<file path="config.mk">
export PLATFORM = asap7
export DESIGN_NAME = arbiter_grant_mux
export DESIGN_NICKNAME = d
export VERILOG_FILES = /design/src/rtl/arbiter_grant_mux.sv
export SDC_FILE = /design/constraint.sdc
export NUM_CORES = 1
export LEC_CHECK = 0
export BUFFER_PORTS_ARGS = -buffer_cell BUFx2_ASAP7_75t_R
export CORE_MARGIN = 1
export CORE_UTILIZATION = 30
export CORNER = BC
export CTS_CLUSTER_SIZE = 12
export DETAILED_ROUTE_END_ITERATION = 8
export GPL_TIMING_DRIVEN = 0
export PLACE_DENSITY = 0.56
export SLEW_MARGIN = 10
export SYNTH_ARGS = -nofsm -noshare
export SYNTH_HDL_FRONTEND = slang
export SYNTH_SLANG_ARGS = --single-unit
</file>
<file path="constraint.sdc">
# times in ps, capacitances in fF
create_clock -name clk -period 809 [get_ports clk]
set_clock_uncertainty 10 [all_clocks]
set_input_delay 161.8 -clock clk [delete_from_list [all_inputs] [get_ports clk]]
set_output_delay 161.8 -clock clk [all_outputs]
set_load 2 [all_outputs]
</file>
<file path="src/rtl/arbiter_grant_mux.sv">
// Requester-side datapath beside a round-robin arbiter: per-requester FIFOs drive `request`,
// and the granted head word is forwarded on a valid/ready port. ARBITER_GRANT_MUX_EARLY_ACK_EN
// releases the grant combinationally in the capture cycle instead of after the downstream accept.
module arbiter_grant_mux #(
    parameter int unsigned P_REQUESTER_NUM = 3,
    parameter int unsigned P_DATA_W        = 32,
    parameter int unsigned P_FIFO_DEPTH    = 4
) (
    input  logic                                clk,
    input  logic                                rst_n,
    input  logic [P_REQUESTER_NUM*P_DATA_W-1:0] in_data,
    input  logic [P_REQUESTER_NUM-1:0]          in_valid,
    output logic [P_REQUESTER_NUM-1:0]          in_ready,
    output logic [P_REQUESTER_NUM-1:0]          request,
    input  logic [P_REQUESTER_NUM-1:0]          grant_valid,
    output logic                                grant_ready,
    output logic [P_DATA_W-1:0]                 out_data,
    output logic                                out_valid,
    input  logic                                out_ready,
    output logic                                grant_err
);
    localparam int unsigned PtrW = $clog2(P_FIFO_DEPTH);
    localparam int unsigned CntW = PtrW + 1;
    localparam int unsigned IdxW = (P_REQUESTER_NUM > 1) ? $clog2(P_REQUESTER_NUM) : 1;

    typedef enum logic [1:0] {StIdle, StSend, StAck} state_e;

    logic [P_DATA_W-1:0] mem_q [P_REQUESTER_NUM][P_FIFO_DEPTH];
    logic [PtrW-1:0]     wr_ptr_q [P_REQUESTER_NUM];
    logic [PtrW-1:0]     rd_ptr_q [P_REQUESTER_NUM];
    logic [CntW-1:0]     cnt_q [P_REQUESTER_NUM];

    logic [P_REQUESTER_NUM-1:0] push, pop, full, empty;

    state_e                     state_q, state_d;
    logic [P_REQUESTER_NUM-1:0] gnt_q, gnt_d;
    logic [P_DATA_W-1:0]        data_q, data_d;
    logic                       err_q, err_d;

    logic [IdxW-1:0]     grant_idx;
    logic                grant_onehot, grant_ok;
    logic [P_DATA_W-1:0] head;

    always_comb begin
        full  = '0;
        empty = '0;
        push  = '0;
        for (int unsigned i = 0; i < P_REQUESTER_NUM; i++) begin
            full[i]  = (cnt_q[i] == CntW'(P_FIFO_DEPTH));
            empty[i] = (cnt_q[i] == '0);
            // full is taken from the registered count, so a same-cycle pop never frees a slot
            push[i]  = in_valid[i] & ~full[i];
        end
    end

    assign in_ready = ~full;
    assign request  = ~empty;

    always_ff @(posedge clk or negedge rst_n) begin
        if (!rst_n) begin
            for (int unsigned i = 0; i < P_REQUESTER_NUM; i++) begin
                wr_ptr_q[i] <= '0;
                rd_ptr_q[i] <= '0;
                cnt_q[i]    <= '0;
            end
        end else begin
            for (int unsigned i = 0; i < P_REQUESTER_NUM; i++) begin
                if (push[i]) wr_ptr_q[i] <= wr_ptr_q[i] + 1'b1;
                if (pop[i])  rd_ptr_q[i] <= rd_ptr_q[i] + 1'b1;
                cnt_q[i] <= cnt_q[i] + CntW'(push[i]) - CntW'(pop[i]);
            end
        end
    end

    always_ff @(posedge clk) begin
        for (int unsigned i = 0; i < P_REQUESTER_NUM; i++) begin
            if (push[i]) mem_q[i][wr_ptr_q[i]] <= in_data[i*P_DATA_W +: P_DATA_W];
        end
    end

    always_comb begin
        grant_idx = '0;
        for (int unsigned i = 0; i < P_REQUESTER_NUM; i++) begin
            if (grant_valid[i]) grant_idx = IdxW'(i);
        end
    end

    assign grant_onehot = (grant_valid != '0) && ((grant_valid & (grant_valid - 1'b1)) == '0);
    assign grant_ok     = grant_onehot && ((grant_valid & request) != '0);
    assign head         = mem_q[grant_idx][rd_ptr_q[grant_idx]];

    always_comb begin
        state_d = state_q;
        gnt_d   = gnt_q;
        data_d  = data_q;
        err_d   = err_q;
        pop     = '0;
        unique case (state_q)
            StIdle: begin
                if (grant_ok) begin
                    gnt_d          = grant_valid;
                    data_d         = head;
                    pop[grant_idx] = 1'b1;
                    state_d        = StSend;
                end else if (grant_valid != '0) begin
                    err_d = 1'b1;
                end
            end
            StSend: begin
`ifdef ARBITER_GRANT_MUX_EARLY_ACK_EN
                if (out_ready) state_d = StIdle;
`else
                if (grant_valid != gnt_q) err_d = 1'b1;
                if (out_ready) state_d = StAck;
`endif
            end
            StAck: begin
                if (grant_valid != gnt_q) err_d = 1'b1;
                state_d = StIdle;
            end
            default: state_d = StIdle;
        endcase
    end

    always_ff @(posedge clk or negedge rst_n) begin
        if (!rst_n) begin
            state_q <= StIdle;
            gnt_q   <= '0;
            data_q  <= '0;
            err_q   <= 1'b0;
        end else begin
            state_q <= state_d;
            gnt_q   <= gnt_d;
            data_q  <= data_d;
            err_q   <= err_d;
        end
    end

    assign out_valid = (state_q == StSend);
    assign out_data  = data_q;
    assign grant_err = err_q;

`ifdef ARBITER_GRANT_MUX_EARLY_ACK_EN
    assign grant_ready = (state_q == StIdle) && grant_ok;
`else
    assign grant_ready = (state_q == StAck);
`endif

endmodule

</file>
==> results of run 1 <==
[cells in the mapped netlist (12+ instances only)]
library cell,instances
OA222x2,32
BUFx3,38
OAI21x1,15
NOR2x1,259
AO21x1,387
AOI22x1,64
DFFASRHQNx1,59
INVx1,48
OA21x2,196
NAND2x1,136
AO221x1,60
OR2x2,12
XNOR2x2,20
DFFHQNx1,384
BUFx2,125
AND2x2,196
[flip-flops by register name, indices dropped and copies added, names as in the netlist]
name       flops
out_data      32
state_q        2
gnt_q          3
cnt_q          9
grant_err      1
rd_ptr_q       6
mem_q        384
wr_ptr_q       6
[per-layer routing]
layer,up-vias,wire [um],global-route usage
M1,7579,-,-
M2,11960,3490,0.2240
M3,1480,3997,0.1799
M4,170,899,0.02356
M5,0,378,0.02794
M6,0,0,0
M7,-,0,0
[worst min path at each step]
stage                  start        to
detailed placement  gnt_q[0]  gnt_q[0]
global placement    gnt_q[1]  gnt_q[1]
CTS                 gnt_q[0]  gnt_q[0]
global route        gnt_q[0]  gnt_q[0]
floorplan           gnt_q[0]  gnt_q[0]
finish              gnt_q[0]  gnt_q[0]
[logic make-up after synthesis]
| group | Yosys count | share of synthesized area |
|---|---|---|
| compound gates | 761 | 0.2753 |
| simple gates | 636 | 0.1937 |
| flops | 443 | 0.4603 |
| buf+inv | 223 | 0.05465 |
| xor+xnor | 25 | 0.01389 |
| fa+ha+maj | 3 | 0.002098 |
| other cells | 1 | 0.0001499 |
[layout make-up]
class	count	area share
inverters	51	0.006954
well taps	288	0.02551
tie cells	59	0.007840
plain buffers	172	0.04150
repair buffers	147	0.03406
multi-input cells	1425	0.4300
clock buffers	65	0.04606
flip-flops and latches	443	0.4081
[placed cells by master, fill, tap and decap left out, types with 2 or more instances in the layout]
| master | n |
|---|---|
| BUFx16f | 42 |
| XNOR2x2 | 20 |
| XOR2x2 | 2 |
| OA211x2 | 2 |
| OAI21x1 | 15 |
| NAND2x2 | 2 |
| XNOR2x1 | 2 |
| BUFx4f | 3 |
| AND4x1 | 3 |
| NAND2x1 | 136 |
| OR2x2 | 12 |
| OR3x1 | 6 |
| BUFx3 | 38 |
| AND2x2 | 196 |
| BUFx8 | 5 |
| TIEHIx1 | 59 |
| NOR2x1 | 259 |
| BUFx6f | 6 |
| DFFASRHQNx1 | 59 |
| BUFx2 | 290 |
| AOI21x1 | 2 |
| INVx2 | 2 |
| FAx1 | 3 |
| INVx1 | 48 |
| NAND3x1 | 5 |
| OA21x2 | 196 |
| OA222x2 | 32 |
| AO221x1 | 60 |
| AO21x1 | 387 |
| DFFHQNx1 | 384 |
| AND3x1 | 11 |
| OR4x1 | 2 |
| AOI22x1 | 64 |
| AND2x4 | 2 |
[power breakdown]
group          internal (mW)  total [mW]  switching (mW)  leakage [nW]
clock                  0.509       0.840           0.331          14.7
combinational           1.03        1.92           0.896           116
sequential              1.59        1.89           0.298          65.2
[metrics by stage]
| stage | std cells | hold slack, ps | cell area [um2] |
|---|---|---|---|
| floorplan | 2150 | 29.07 | 294.4 |
| global placement | 2583 | 30.23 | 313.4 |
| detailed placement | 2583 | 30.48 | 313.4 |
| CTS | 2648 | 30.69 | 328.5 |
| global route | 2650 | 32.42 | 329.2 |
| finish | 2650 | 30.63 | 329.2 |
==> metrics.txt, run 1 <==
largest area contributor in the netlist DFFHQNx1; Max VDD drop 0.002808 V; Yosys top cell area share 0.3837; nets@finish ~2400; Critical Path End in_ready[2]; H-tree depth 2; FF-to-FF Start cnt_q[4]; FMAX 2760 MHz; status complete, no violations; Util after Layout 0.3402; Post-synth ARST share 0.1332; RSZ-0062 raised after global routing false; worst skew pair latency 74 ps; final setup fails 0; wire per inst ~3.3 um; Setup CP Type reg2out; Core Area 967.5 um2; r2r endpoint cnt_q[2]; Most used DFF post-synth DFFHQNx1; die area 1102 um2; via count of the first global-routing pass 18820; cts-stage hold buffer count 0; Yosys warning count 2; Worst Setup Start Kind flop; Crit path arrival time 190 ps; Pleak 195.4 nW; Post-Syn Area between 200 and 300 um2; DRC errors left 0; CP max stage delay 57 ps; worst-case reg-to-reg path depth 10; Antenna Cells 0; die width between 30 and 40 um; Layout area overhead 12.78%; sequential area share after synthesis 0.4603; Fin. Hold Viols 0; CP required 637 ps; Crit-path slowest cell DFFASRHQNx1; worst path bufs/invs 1; clk sinks 443; post-synthesis register bit count ~440; max_slew headroom 0.7569; Synth area leaders DFFHQNx1 38%, AO21x1 12%, NOR2x1 7.8%; Final period util 0.4478; Initial Util 0.3017; Worst path depth 3; post-DP HPWL between 6 and 7 mm; crit-path cells NAND2x1, OR2x2, BUFx2; GRT Total Usage 0.09302; Hold WC Path Type reg2reg; initial drt markers 397; Multi-input gate area between 100 and 150 um2; worst hold path depth 1; Setup crit start cnt_q[1]; post-cts resize count 0; Clock transition at path regs approximately 9.6 ps; reg2reg setup slack 511 ps; Final Power 4.648 mW; Post-Syn Instances 2092; Tmin final 362.3 ps; gpl congestion between 0.6 and 0.7; drt total wl slightly below 9 mm; crit-path max FO 4; largest net degree at the start of global routing 60; Num CTS Buffers 42; Final Max Slew Viols 0; Reg area 134.3 um2; worst-margin pin slew 77.80 ps; Port Buffers 145; syn avg cell area approximately 0.14 um2; final antenna-violating net count 0; setup TNS 0 ps; Pre-antenna DRT Iters 6; Die H about 33 um; distinct cell type count of the synthesized netlist 39; setup slack after layout around 450 ps; grt ovf 0; clk buf depth 3; first-pass GRT wire length 12.26 mm; Post-CTS Setup Inserts 0; Power Density 14120 nW/um2; Via density 7.995; Clk Tree Root Cell BUFx8; row count 115; CP Capture Type output pin; vias after detailed routing 21190; Fill cells 4396; share of layout cells above drive strength 1 0.3620; max_cap viols 0; CP delay by family, top flip-flops; io pins 146; CTS tree built; Post-Place Worst Slack 383.9 ps
No activity file was read; power rests on OpenSTA's default activity.
==> run 2, diff against run 1 <==
--- a/config.mk
+++ b/config.mk
@@ -5,6 +5,7 @@
 export SDC_FILE = /design/constraint.sdc
 export NUM_CORES = 1
 export LEC_CHECK = 0
+export ABC_AREA = 1
 export BUFFER_PORTS_ARGS = -buffer_cell BUFx2_ASAP7_75t_R
 export CORE_MARGIN = 1
 export CORE_UTILIZATION = 30
@@ -12,7 +13,7 @@
 export CTS_CLUSTER_SIZE = 12
 export DETAILED_ROUTE_END_ITERATION = 8
 export GPL_TIMING_DRIVEN = 0
-export PLACE_DENSITY = 0.56
+export PLACE_DENSITY = 0.58
 export SLEW_MARGIN = 10
 export SYNTH_ARGS = -nofsm -noshare
 export SYNTH_HDL_FRONTEND = slang
==> constraint.sdc (replaced) <==
# times in ps, capacitances in fF
create_clock -name clk -period 307 [get_ports clk]
set_clock_uncertainty 10 [all_clocks]
set_input_delay 61.4 -clock clk [delete_from_list [all_inputs] [get_ports clk]]
set_output_delay 61.4 -clock clk [all_outputs]
set_load 2 [all_outputs]
==> run 2 against run 1 <==
Flip-flop and latch count is the same; synthesized area increased by 2.0%; clock power rose to 2.6 times the previous value; global-route usage grew 0.82 points; synthesized cell count grew 6.2%; count of clock-buffer cells in the layout shrank 1; first-iteration DRC count shrank 18%; sequential power rose to 2.7 times the previous value; highest routed layer is now M6.
==> metrics.txt, run 2 <==
Post-CTS Setup Inserts 0 (unchanged); Post-synth ARST share 0.1332 (unchanged); Tmin final 297.2 ps; Initial Util 0.3025 (+0.0007853); H-tree depth 2 (unchanged); Power Internal 7.917 mW (+150%); drt total wl 9.648 mm (+10%); final antenna-violating net count 0 (unchanged); status complete, no violations; Num CTS Buffers 42 (unchanged); clk buf depth 3 (unchanged); post-DP HPWL 6.747 mm (+1.8%); Core Area 984.3 um2 (+1.7%); Fin. Hold Viols 0 (unchanged); via count of the first global-routing pass 19660 (+4.5%); grt ovf 0 (unchanged); die area 1122 um2 (+1.9%); setup TNS 0 ps (unchanged); max_slew headroom 0.7733 (+0.01643); CP max stage delay 49 ps (-8 ps); gpl congestion 0.6032 (+0.15%); sw frac 0.3620 (+0.03402); Hold Slack 2.801 ps (-27.83 ps); Finished Cell Area 341.8 um2 (+3.8%); post-cts resize count 0 (unchanged); io pins 146 (unchanged); max reg flops 384 (unchanged); worst-case reg-to-reg path depth 12 (+2); Final Max Slew Viols 0 (unchanged); Post-Syn Area 297.7 um2 (+2.0%); CTS tree built; most numerous cell in the Yosys netlist NOR2x1; Hold WC Path Type in2async; Max VDD drop 0.008613 V (+210%); Yosys warning count 2 (unchanged); largest area contributor in the netlist DFFHQNx1; nets@finish 2677 (+9.3%); post-synthesis register bit count 443 (unchanged); CP required 352 ps (-285 ps); Most used DFF post-synth DFFHQNx1; Post-DP Area 319.1 um2 (+1.8%); clk sinks 443 (unchanged); Synth area leaders DFFHQNx1 38%, NOR2x1 15%, AO21x1 11%; Port Buffers 142 (-2.1%); distinct cell type count of the synthesized netlist 34 (-13%); RSZ-0062 raised after global routing false; M3 wire length 4.561 mm (+14%); crit-path max FO 10 (+6); largest net degree at the start of global routing 60 (unchanged); Post-synth top cells 524 x NOR2x1, 390 x AO21x1, 384 x DFFHQNx1; Crit-path slowest cell DFFASRHQNx1; Setup CP Type reg2reg; initial drt markers 325 (-18%); Final Power 12.41 mW (+170%); CP Capture Type flop; DRT M2 WL 3.684 mm (+5.6%); wire per inst 3.349 um (+1.2%); Crit path arrival time 342 ps (+152 ps); FMAX roughly 3400 MHz; crit-path cells AND2x2, NAND2x1, NAND2x1, INVx1, OAI21x1, BUFx3, BUFx6f, NOR3x1, OA21x2, FAx1, XOR2x2, XOR2x2; first-pass GRT wire length 13.28 mm (+8.3%); Post-Syn Instances 2222 (+6.2%); Via density 7.644 (-4.4%); Util after Layout 0.3473 (+0.007040); max_cap viols 0 (unchanged); Power Density 36300 nW/um2 (+160%); syn avg cell area 0.1340 um2 (-4.0%); Pre-antenna DRT Iters 4 (-2); GRT Total Usage 0.1012 (+0.008200); Comb pwr share 0.412 (-0.002); leading cell type in the layout, fill and taps excluded NOR2x1; Worst Setup Start Kind flop; Antenna Cells 0 (unchanged); DRC errors left 0 (unchanged); row count 116 (+0.87%); Layout area overhead 14.82%; sequential share of power 0.412 (+0.006); sequential area share after synthesis 0.4512 (-0.009061); Final period util 0.9682; Pleak 187.5 nW (-4.0%); share of layout cells above drive strength 1 0.2324 (-0.1295); die width 33.50 um (+0.94%); Clk Tree Root Cell BUFx8; Clk network pwr share 0.175 (-0.006); vias after detailed routing 22020 (+4.0%); worst skew pair latency 73 ps (-2 ps); Yosys top cell area share 0.3761 (-0.007553); Clock transition at path regs 10 ps (about the same); worst-margin pin slew 72.54 ps (-5.256 ps); WL M4 1.159 mm (+29%); highest-count cells in the layout ignoring fill and taps 524 x NOR2x1, 390 x AO21x1, 384 x DFFHQNx1; final setup fails 0 (unchanged); Die H 33.50 um (+0.94%); Net Switching 4.493 mW (+190%)
## run 2: power by group through the flow
stage	Sequential, mW	Clock [mW]	Combinational (mW)
2_1_floorplan	5.08	0	4.25
3_3_place_gp	5.17	0	5.00
3_5_place_dp	5.18	0	5.04
4_1_cts	5.12	2.18	5.09
5_1_grt	5.18	2.25	5.33
6_report	5.12	2.17	5.12
## run 2: cells by family (layout without fill, tap and decap cells)
group	count (synthesis)	in the layout	synth area share
AOI/OAI and AO/OA	787	787	0.2771
buffers and inverters	351	661	0.07262
xor gates and xnor gates	21	21	0.01131
other	1	59	0.0001469
DFF	443	443	0.4512
and+or+nand+nor	616	616	0.1856
adders and majority gates	3	3	0.002057
## run 2: path summary, 6_finish.rpt
kind,slack [ps],start,to
setup reg to reg,10,cnt_q[0],cnt_q[2]
hold reg to reg,37,cnt_q[6],cnt_q[6]
setup / recovery,10,cnt_q[0],cnt_q[2]
hold / removal,3,rst_n,out_data[26]
min in group clk,7,grant_valid[1],cnt_q[3]
max in group asynchronous,205,rst_n,out_data[0]
## run 2: metrics by stage
step	worst slack [ps]	instances
6_report	9.757	2881
5_1_grt	0.3398	2881
4_1_cts	10.36	2876
3_5_place_dp	-13.28	2713
3_3_place_gp	-12.97	2713
2_1_floorplan	5.125	2280
## run 2: worst max-delay path: cells and delay by family (launching register included)
| family | cells | cell delay (ps) |
|---|---|---|
| xor gates and xnor gates | 2 | 52 |
| and+or+nand+nor | 4 | 63 |
| adders and majority gates | 1 | 17 |
| AOI/OAI and AO/OA | 2 | 31 |
| DFF | 1 | 49 |
| buffers and inverters | 3 | 53 |
## run 2: area by class of cell
class / instances / area (um2)
Inverter: 194 / 8.646
Clock buffer: 64 / 14.59
Fill cell: 4621 / 642.5
Multi-Input combinational cell: 1427 / 141.7
Buffer: 157 / 12.98
Timing Repair Buffer: 245 / 18.36
Sequential cell: 443 / 134.3
Tap cell: 291 / 8.486
Clock inverter: 1 / 0.1458
Tie cell: 59 / 2.581
## run 2: layer usage
layer / up-vias / track usage / share of wire
M7: - / 0 / 0
M6: 0 / 0 / 0.00010
M5: 4 / 0.01795 / 0.025
M4: 181 / 0.03463 / 0.12
M3: 1573 / 0.2037 / 0.47
M2: 12400 / 0.2368 / 0.38
M1: 7870 / - / -
## run 2: what timing repair did
item / 4_1_cts / 5_1_grt
endpoints found under the hold margin: 386 / 10
endpoints found under the setup margin: 0 / 0
hold buffers: 98 / 3
==> run 3, diff against run 2 <==
--- a/config.mk
+++ b/config.mk
@@ -13,8 +13,9 @@
 export CTS_CLUSTER_SIZE = 12
 export DETAILED_ROUTE_END_ITERATION = 8
 export GPL_TIMING_DRIVEN = 0
-export PLACE_DENSITY = 0.58
+export PLACE_DENSITY = 0.56
 export SLEW_MARGIN = 10
 export SYNTH_ARGS = -nofsm -noshare
 export SYNTH_HDL_FRONTEND = slang
 export SYNTH_SLANG_ARGS = --single-unit
+export TNS_END_PERCENT = 30
==> constraint.sdc (replaced) <==
# times in ps, capacitances in fF
create_clock -name clk -period 320 [get_ports clk]
set_clock_uncertainty 10 [all_clocks]
set_input_delay 64 -clock clk [delete_from_list [all_inputs] [get_ports clk]]
set_output_delay 64 -clock clk [all_outputs]
set_load 2 [all_outputs]
==> run 3 against run 2 <==
Hold slack improved by 2.4 ps; combinational power fell by 4.3%; die area did not move; power fell by 3.8%; largest power group unchanged.
==> metrics.txt, run 3 (synthesis results as in run 2) <==
share of layout cells above drive strength 1 0.2318 (-0.0005932); FMAX 3425 MHz (+1.8%); r2r endpoint cnt_q[2]; highest-count cells in the layout ignoring fill and taps 524 x NOR2x1, 390 x AO21x1, 384 x DFFHQNx1; die area 1122 um2 (unchanged); post-cts resize count 0 (unchanged); setup TNS 0 ps (unchanged); Final Power 11.94 mW (-3.8%); Finished Cell Area 342.1 um2 (about the same); Fill cells 4643 (+0.48%); Setup crit start cnt_q[1]; Die H 33.50 um (unchanged); Clk Tree Root Cell BUFx8; max_slew headroom 0.7635 (-0.009786); first-pass GRT wire length 13.35 mm (+0.52%); Clock transition at path regs 10 ps (about the same); CP delay by family, top simple AND/OR/NAND/NOR gates; Antenna Cells 0 (unchanged); Power Density 34910 nW/um2 (-3.8%); Util after Layout 0.3476 (about the same); Via density 7.689 (+0.58%); crit-path cells AND2x2, NAND2x1, NAND2x1, INVx1, OAI21x1, BUFx3, BUFx6f, NOR3x1, OA21x2, FAx1, XOR2x2, XOR2x2; Initial Util 0.3025 (unchanged); reg2reg setup slack 28 ps (+18 ps); Max VDD drop 0.009309 V (+8.1%); crit-path max FO 10 (unchanged); Final period util 0.9125 (-0.05576); vias after detailed routing 22140 (+0.51%); Pleak 187.9 nW (+0.21%); Layout area overhead 14.91% (about the same); Post-DP Area 319.1 um2 (unchanged); CP required 369 ps (+17 ps); cts-stage hold buffer count 96 (-2.0%); worst-margin pin slew 75.67 ps (+3.131 ps); post-DP HPWL 6.819 mm (+1.1%); RSZ-0062 raised after global routing false; Critical Path End cnt_q[2]; final antenna-violating net count 0 (unchanged); Port Buffers 142 (unchanged); CTS tree built; Hold Slack 5.206 ps (+2.405 ps); max_cap viols 0 (unchanged); CP max stage delay 51 ps (+2 ps); gpl congestion 0.5923 (-1.8%); die width 33.50 um (unchanged); H-tree depth 2 (unchanged); FF-to-FF Start cnt_q[1]; Num CTS Buffers 42 (unchanged); final setup fails 0 (unchanged); Core Area 984.3 um2 (unchanged); initial drt markers 402 (+24%); clk buf depth 3 (unchanged); Pre-antenna DRT Iters 4 (unchanged); Setup CP Type reg2reg; Tmin final 292.0 ps (-5.255 ps); worst path bufs/invs 3 (unchanged); clk sinks 443 (unchanged); Worst Setup Start Kind flop; Crit-path slowest cell DFFASRHQNx1; worst-case reg-to-reg path depth 12 (unchanged); Final Max Slew Viols 0 (unchanged); Post-CTS Setup Inserts 0 (unchanged); GRT Total Usage 0.1017 (+0.0005025); grt ovf 0 (unchanged); leading cell type in the layout, fill and taps excluded NOR2x1; io pins 146 (unchanged); DRC errors left 0 (unchanged); status complete, no violations; Hold WC Path Type in2reg; Crit path arrival time 341 ps (-2 ps); worst skew pair latency 73 ps (about the same); row count 116 (unchanged); Fin. Hold Viols 0 (unchanged); nets@finish 2675 (-0.075%); via count of the first global-routing pass 19620 (-0.22%); largest net degree at the start of global routing 60 (unchanged); CP Capture Type flop; max reg flops 384 (unchanged); wire per inst 3.348 um (about the same); drt total wl 9.640 mm (about the same); Worst path depth 12 (unchanged)
[run 3: power by group]
| group | switching [mW] | internal, mW | leakage, nW |
|---|---|---|---|
| clock network | 0.846 | 1.29 | 14.7 |
| registers | 0.825 | 4.08 | 66.8 |
| logic | 2.63 | 2.27 | 106 |
[run 3: stage by stage]
| step | worst slack (ps) | instances |
|---|---|---|
| after floorplan | 15.52 | 2280 |
| after global placement | -3.358 | 2713 |
| after detailed placement | -3.554 | 2713 |
| after CTS | 27.75 | 2874 |
| after global routing | 15.54 | 2879 |
| final | 28.01 | 2879 |
[run 3: per-layer routing]
metal	vias to the layer above	routed length, um	global-route usage
M3	1590	4498	0.2028
M7	-	0	0
M4	178	1102	0.03083
M1	7866	-	-
M2	12500	3793	0.2439
M6	0	0	0
M5	0	246	0.01809
[run 3: worst min-delay path by stage]
stage / slack, ps / from / end / depth (start not counted)
floorplan: 28 / out_data[17] / out_data[17] / 1
global placement: 36 / cnt_q[0] / cnt_q[0] / 2
detailed placement: 36 / grant_err / grant_err / 2
CTS: 0.08 / in_data[19] / mem_q[0][83] / 2
global route: 0.9 / out_ready / state_q[1] / 3
finish: 5 / in_data[19] / mem_q[0][115] / 2
[run 3: final cells by class]
cell class              instances  area (um2)  share of cell area
multi-input cells            1427       141.7              0.4142
flip-flops and latches        443       134.3              0.3927
repair buffers                243       18.21             0.05323
clock buffers                  65       15.16             0.04432
plain buffers                 157       12.98             0.03793
inverters                     194       8.646             0.02527
well taps                     291       8.486             0.02480
tie cells                      59       2.581            0.007543
